==> config.mk <==
export PLATFORM = ihp-sg13g2
export DESIGN_NAME = imem_loader
export DESIGN_NICKNAME = d
export VERILOG_FILES = /design/src/rtl/imem_loader_pkg.sv /design/src/rtl/imem_loader_byte_packer.sv /design/src/rtl/imem_loader.sv
export SDC_FILE = /design/constraint.sdc
export NUM_CORES = 1
export LEC_CHECK = 0
export BUFFER_PORTS_ARGS = -buffer_cell sg13g2_buf_2
export CORE_MARGIN = 35
export CORE_UTILIZATION = 30
export CTS_BUF_LIST = sg13g2_buf_16
export CTS_CLUSTER_DIAMETER = 50
export CTS_CLUSTER_SIZE = 7
export DETAILED_ROUTE_END_ITERATION = 8
export HOLD_SLACK_MARGIN = 0.1
export SLEW_MARGIN = 20
export SYNTH_ARGS = -nofsm -noshare
export SYNTH_HDL_FRONTEND = slang
export SYNTH_SLANG_ARGS = --single-unit
==> constraint.sdc <==
create_clock -name clk -period 2 [get_ports clk]
set_clock_uncertainty 0.2 [all_clocks]
set_input_delay 0.3 -clock clk [delete_from_list [all_inputs] [get_ports clk]]
set_output_delay 0.3 -clock clk [all_outputs]
set_load 0.02 [all_outputs]
==> src/rtl/imem_loader_pkg.sv <==
// Shared instruction-memory constants and the loader FSM state encoding.
package imem_pkg;

  localparam int IMEM_ADDR_W = 11;
  localparam int IMEM_DEPTH  = 2048;
  localparam int IMEM_DATA_W = 32;

  typedef enum logic [1:0] {
    ST_IDLE    = 2'd0,
    ST_COLLECT = 2'd1,
    ST_WRITE   = 2'd2,
    ST_DONE    = 2'd3
  } loader_state_e;

endpackage

==> src/rtl/imem_loader_byte_packer.sv <==
// Little-endian byte-to-word assembler: the first byte lands in bits [7:0].
module byte_packer #(
  parameter int DATA_W = 32
) (
  input  logic              clk,
  input  logic              rst,
  input  logic              clear_i,
  input  logic              shift_i,
  input  logic [7:0]        byte_i,
  output logic [DATA_W-1:0] word_o,
  output logic              last_o
);

  localparam int NBYTES = DATA_W / 8;
  localparam int CNT_W  = $clog2(NBYTES);

  logic [CNT_W-1:0]  cnt_q, cnt_d;
  logic [DATA_W-1:0] word_q, word_d;

  // Only the byte counter is cleared; stale data is overwritten before reuse.
  always_comb begin
    cnt_d  = cnt_q;
    word_d = word_q;
    if (clear_i) begin
      cnt_d = '0;
    end else if (shift_i) begin
      for (int i = 0; i < NBYTES; i++) begin
        if (cnt_q == CNT_W'(i)) begin
          word_d[i*8 +: 8] = byte_i;
        end
      end
      cnt_d = cnt_q + CNT_W'(1);
    end
  end

  always_ff @(posedge clk or posedge rst) begin
    if (rst) begin
      cnt_q  <= '0;
      word_q <= '0;
    end else begin
      cnt_q  <= cnt_d;
      word_q <= word_d;
    end
  end

  assign word_o = word_q;
  assign last_o = (cnt_q == CNT_W'(NBYTES - 1));

endmodule

==> src/rtl/imem_loader.sv <==
// Byte-stream to instruction-memory loader FSM.
// Optional IMEM_LOADER_CHECKSUM_EN adds an XOR checksum output of the written words.
module imem_loader
  import imem_pkg::*;
#(
  parameter int ADDR_W = IMEM_ADDR_W,
  parameter int DATA_W = IMEM_DATA_W
) (
  input  logic              clk,
  input  logic              rst,
  input  logic              start,
  input  logic [ADDR_W:0]   word_count,
  input  logic              abort,
  input  logic              in_valid,
  input  logic [7:0]        in_data,
  output logic              in_ready,
  output logic              wr_en,
  output logic [ADDR_W-1:0] wr_addr,
  output logic [DATA_W-1:0] wr_data,
  output logic              busy,
  output logic              done
`ifdef IMEM_LOADER_CHECKSUM_EN
  ,
  output logic [DATA_W-1:0] chksum
`endif
);

  localparam logic [ADDR_W:0] DEPTH = {1'b1, {ADDR_W{1'b0}}};

  loader_state_e     state_q, state_d;
  logic [ADDR_W:0]   total_q, total_d;
  logic [ADDR_W:0]   written_q, written_d;
  logic [ADDR_W-1:0] addr_q, addr_d;

  logic              accept;
  logic              pack_last;
  logic [DATA_W-1:0] pack_word;

  assign accept = (state_q == ST_COLLECT) && in_valid;

  byte_packer #(
    .DATA_W(DATA_W)
  ) u_packer (
    .clk    (clk),
    .rst    (rst),
    .clear_i(state_q == ST_IDLE || abort),
    .shift_i(accept && !abort),
    .byte_i (in_data),
    .word_o (pack_word),
    .last_o (pack_last)
  );

  // abort wins over byte acceptance and WRITE; the address stops at the last word so it never wraps.
  always_comb begin
    state_d   = state_q;
    total_d   = total_q;
    written_d = written_q;
    addr_d    = addr_q;
    case (state_q)
      ST_IDLE: begin
        if (start) begin
          total_d   = (word_count > DEPTH) ? DEPTH : word_count;
          written_d = '0;
          addr_d    = '0;
          state_d   = (word_count == '0) ? ST_DONE : ST_COLLECT;
        end
      end
      ST_COLLECT: begin
        if (abort) begin
          state_d = ST_IDLE;
        end else if (accept && pack_last) begin
          state_d = ST_WRITE;
        end
      end
      ST_WRITE: begin
        if (abort) begin
          state_d = ST_IDLE;
        end else begin
          written_d = written_q + 1'b1;
          if (written_d == total_q) begin
            state_d = ST_DONE;
          end else begin
            addr_d  = addr_q + 1'b1;
            state_d = ST_COLLECT;
          end
        end
      end
      ST_DONE: begin
        state_d = ST_IDLE;
      end
      default: begin
        state_d = ST_IDLE;
      end
    endcase
  end

  always_ff @(posedge clk or posedge rst) begin
    if (rst) begin
      state_q   <= ST_IDLE;
      total_q   <= '0;
      written_q <= '0;
      addr_q    <= '0;
    end else begin
      state_q   <= state_d;
      total_q   <= total_d;
      written_q <= written_d;
      addr_q    <= addr_d;
    end
  end

  assign in_ready = (state_q == ST_COLLECT);
  assign wr_en    = (state_q == ST_WRITE);
  assign busy     = (state_q == ST_COLLECT) || (state_q == ST_WRITE);
  assign done     = (state_q == ST_DONE);
  assign wr_addr  = addr_q;
  assign wr_data  = pack_word;

`ifdef IMEM_LOADER_CHECKSUM_EN
  logic [DATA_W-1:0] chksum_q;

  always_ff @(posedge clk or posedge rst) begin
    if (rst) begin
      chksum_q <= '0;
    end else if (state_q == ST_IDLE && start) begin
      chksum_q <= '0;
    end else if (state_q == ST_WRITE) begin
      chksum_q <= chksum_q ^ pack_word;
    end
  end

  assign chksum = chksum_q;
`endif

endmodule

==> flow_summary.json <==
{
  "cts_buffers": 17,
  "leakage_nw": 862,
  "timing.rr.end": "wr_addr[5]$_DFFE_PP0P_",
  "htree_levels": 4,
  "cts.clk_slew.worst_paths_ps": 20,
  "synthTopCellsByArea": "dfrbpq_1 (52%), mux2_1 (13%), o21ai_1 (4.0%), nor2b_1 (3.3%), nand2_1 (2.7%)",
  "antenna_found_initial": 0,
  "ant_nets": 0,
  "vias": 2990,
  "core_area_um2": 21300,
  "startpoint_type": "register",
  "slew_viol_final": 0,
  "cts_buffer_depth": 2,
  "synth-compound-area-share": 0.0827,
  "critical_path_arrival_ps": 1750,
  "slew_headroom": 0.882,
  "path_class": "register to register",
  "viasPerCell": 6.06,
  "switching_share": 0.182,
  "yosys_warnings": 1,
  "dp.cells": 450,
  "design_area_um2": 8460,
  "wl_per_cell_um": 29.4,
  "taps": 0,
  "rsz0062_at_grt": "false",
  "overflow": 0,
  "syn-cell-area_um2": 6640,
  "fin_crit_sh": 0.928,
  "track_usage": 0.0404,
  "grt_pass1_wl_mm": 21.8,
  "ff2ff_setup_slack_ps": 140,
  "seq_power_share": 0.499,
  "dieWidth_um": 219,
  "worstReg2RegStart": "written_q[3]$_DFFE_PP0P_",
  "worstSkewPairLatency_ps": 210,
  "rows": 38,
  "p_clk_frac": 0.396,
  "holdPathEnd": "written_q[11]$_DFFE_PP0P_",
  "drt_pass1_iterations": 4,
  "grt_pass1_vias": 3040,
  "power.share.combinational": 0.105,
  "cts_root_buf": "buf_16",
  "ff2ff_path_depth": 8,
  "hold_viol_final": 0,
  "min_from": "written_q[11]$_DFFE_PP0P_",
  "max_cap_viol_count": 0,
  "synthSimpleGateAreaFrac": 0.187,
  "cts.sinks": 71,
  "initialDrtViolationCount": 131,
  "hold_depth": 1,
  "area_delta_synth_final_pct": 27.3,
  "power_mw": 4.40,
  "initial_core_util": 0.312,
  "chipHeight_um": 219,
  "synth_fp_nets": 380,
  "intPower_mw": 3.60,
  "syn_area_per_cell_um2": 18.7,
  "crit_path_end_kind": "register",
  "critPathMaxStageDelay_ps": 240,
  "max_freq_ghz": 0.539,
  "stdcell_count": 493,
  "netlist-cell-type-count": 31,
  "switching_power_uw": 804,
  "place_area_um2": 7410,
  "synth_comb_area_leader": "simple AND/OR/NAND/NOR gates",
  "vdd_drop_max_mv": 6.04,
  "violations": "max-fanout violations",
  "status": "finished, violations left",
  "wl_mm": 14.5,
  "muxShareOfSynthArea": 0.134,
  "io_pins": 72,
  "synth_ff_type": "dfrbpq_1",
  "synth_top_area_share": 0.523,
  "synth_area_leader_cell": "dfrbpq_1",
  "cts_tree": "done",
  "setup_violations": 0,
  "crit_slowest_cell": "and4_2",
  "io_buffers": 71,
  "hpwl_mm": 11.3,
  "syn_inst": 355,
  "crit_required_ps": 1890,
  "synth_seq_cells": 71,
  "worst_pin_slew_ps": 296,
  "setup-tns-final_ps": 0,
  "period_minus_slack_ps": 1860,
  "drive_gt1_frac": 0.195,
  "fin_nets": 511,
  "crit_chain": "and4_2 > and3_1 > mux2_1 > nor4_2 > a21oi_2 > buf_1 > o21ai_1 > nand2b_1",
  "n_antenna_cell": 0,
  "synth-xor-area-share": 0.0371,
  "drv_fanout": 1,
  "route.detailed.drc": 0,
  "hp-class": "register to register",
  "gp_congestion": 0.540,
  "power_density_nw_per_um2": 521,
  "dieArea_um2": 47900,
  "grt_max_degree": 17,
  "critical_path_peak_fanout": 7,
  "ys_seq_area_frac": 0.523
}
## logic make-up (layout without fill, tap and decap cells)
family / Yosys count / in the layout
AOI/OAI and AO/OA: 55 / 55
xor gates and xnor gates: 17 / 17
buffers and inverters: 28 / 166
DFF: 71 / 71
muxes: 49 / 49
and+or+nand+nor: 135 / 135
## through the flow
stage	hold WS, ps	utilization	worst slack, ps
global route	122	0.397	11.7
CTS	116	0.394	109
detailed placement	106	0.348	120
global placement	106	0.348	132
finish	109	0.397	145
floorplan	83.1	-	54.4
## synth_stat cells, types with 10 or more instances
library cell  instances
nand3_1              14
nand2_1              25
o21ai_1              29
nor2b_1              24
xnor2_1              11
dfrbpq_1             71
mux2_1               49
nor2_1               20
nand2b_1             11
inv_1                10
buf_1                12
a21oi_1              12
## critical path: cells and delay by family, from the launching register on
family	cells	cell delay [ps]
AOI/OAI and AO/OA	2	280
buffers and inverters	1	150
DFF	1	220
muxes	1	180
and+or+nand+nor	4	700
## metal layers
layer	vias to the layer above	GRT usage	wire length [µm]
Metal1	1570	-	-
Metal2	1370	0.103	8030
Metal3	50	0.0630	6240
Metal4	0	0	212
Metal5	-	0	0
## layout make-up
cell class / instances / area [µm²]
clock buffers: 17 / 771
clock inverters: 9 / 49.0
fillers: 1295 / 12800
inverters: 10 / 54.4
multi-input cells: 256 / 2930
flip-flops and latches: 71 / 3480
repair buffers: 130 / 1170
## flip-flops by register name, indices dropped and copies added (netlist names)
name	count
wr_addr	11
u_packer.cnt_q	2
total_q	12
u_packer.word_o	32
written_q	12
state_q	2
## layout by cell type, fill, tap and decap left out, types with 12 or more instances in the layout
cell type,count
nand2_1,25
nor2_1,20
inv_1,19
dfrbpq_1,69
mux2_1,49
nand3_1,14
nor2b_1,24
buf_16,17
buf_1,47
a21oi_1,12
o21ai_1,29
buf_2,73
## power groups by stage
stage | clock network, mW | logic (mW) | registers [mW]
global route | 1.83 | 0.505 | 2.21
floorplan | 0 | 0.220 | 2.26
global placement | 0 | 0.453 | 2.21
finish | 1.74 | 0.462 | 2.20
detailed placement | 0 | 0.454 | 2.21
CTS | 1.76 | 0.471 | 2.20
## how the worst max path moves through the flow
stage                                   startpoint                     end  slack [ps]  cells after the start
after floorplan                                rst  state_q[0]$_DFFE_PP0P_          50                      1
after detailed placement  written_q[2]$_DFFE_PP0P_  wr_addr[5]$_DFFE_PP0P_         120                      8
after global placement    written_q[2]$_DFFE_PP0P_  wr_addr[5]$_DFFE_PP0P_         130                      8
after global routing      written_q[7]$_DFFE_PP0P_  wr_addr[2]$_DFFE_PP0P_          10                      8
after CTS                 written_q[2]$_DFFE_PP0P_  wr_addr[5]$_DFFE_PP0P_         110                      8
final                     written_q[3]$_DFFE_PP0P_  wr_addr[5]$_DFFE_PP0P_         140                      8
## what timing repair did
| item | 4_1_cts | 5_1_grt |
|---|---|---|
| hold buffers | 10 | 0 |
| setup buffers | 0 | 7 |
| endpoints found under the setup margin | 0 | 5 |
| hold endpoints to repair | 33 | 0 |
| resized for setup | 0 | 3 |
(Power assumes the default switching activity.)
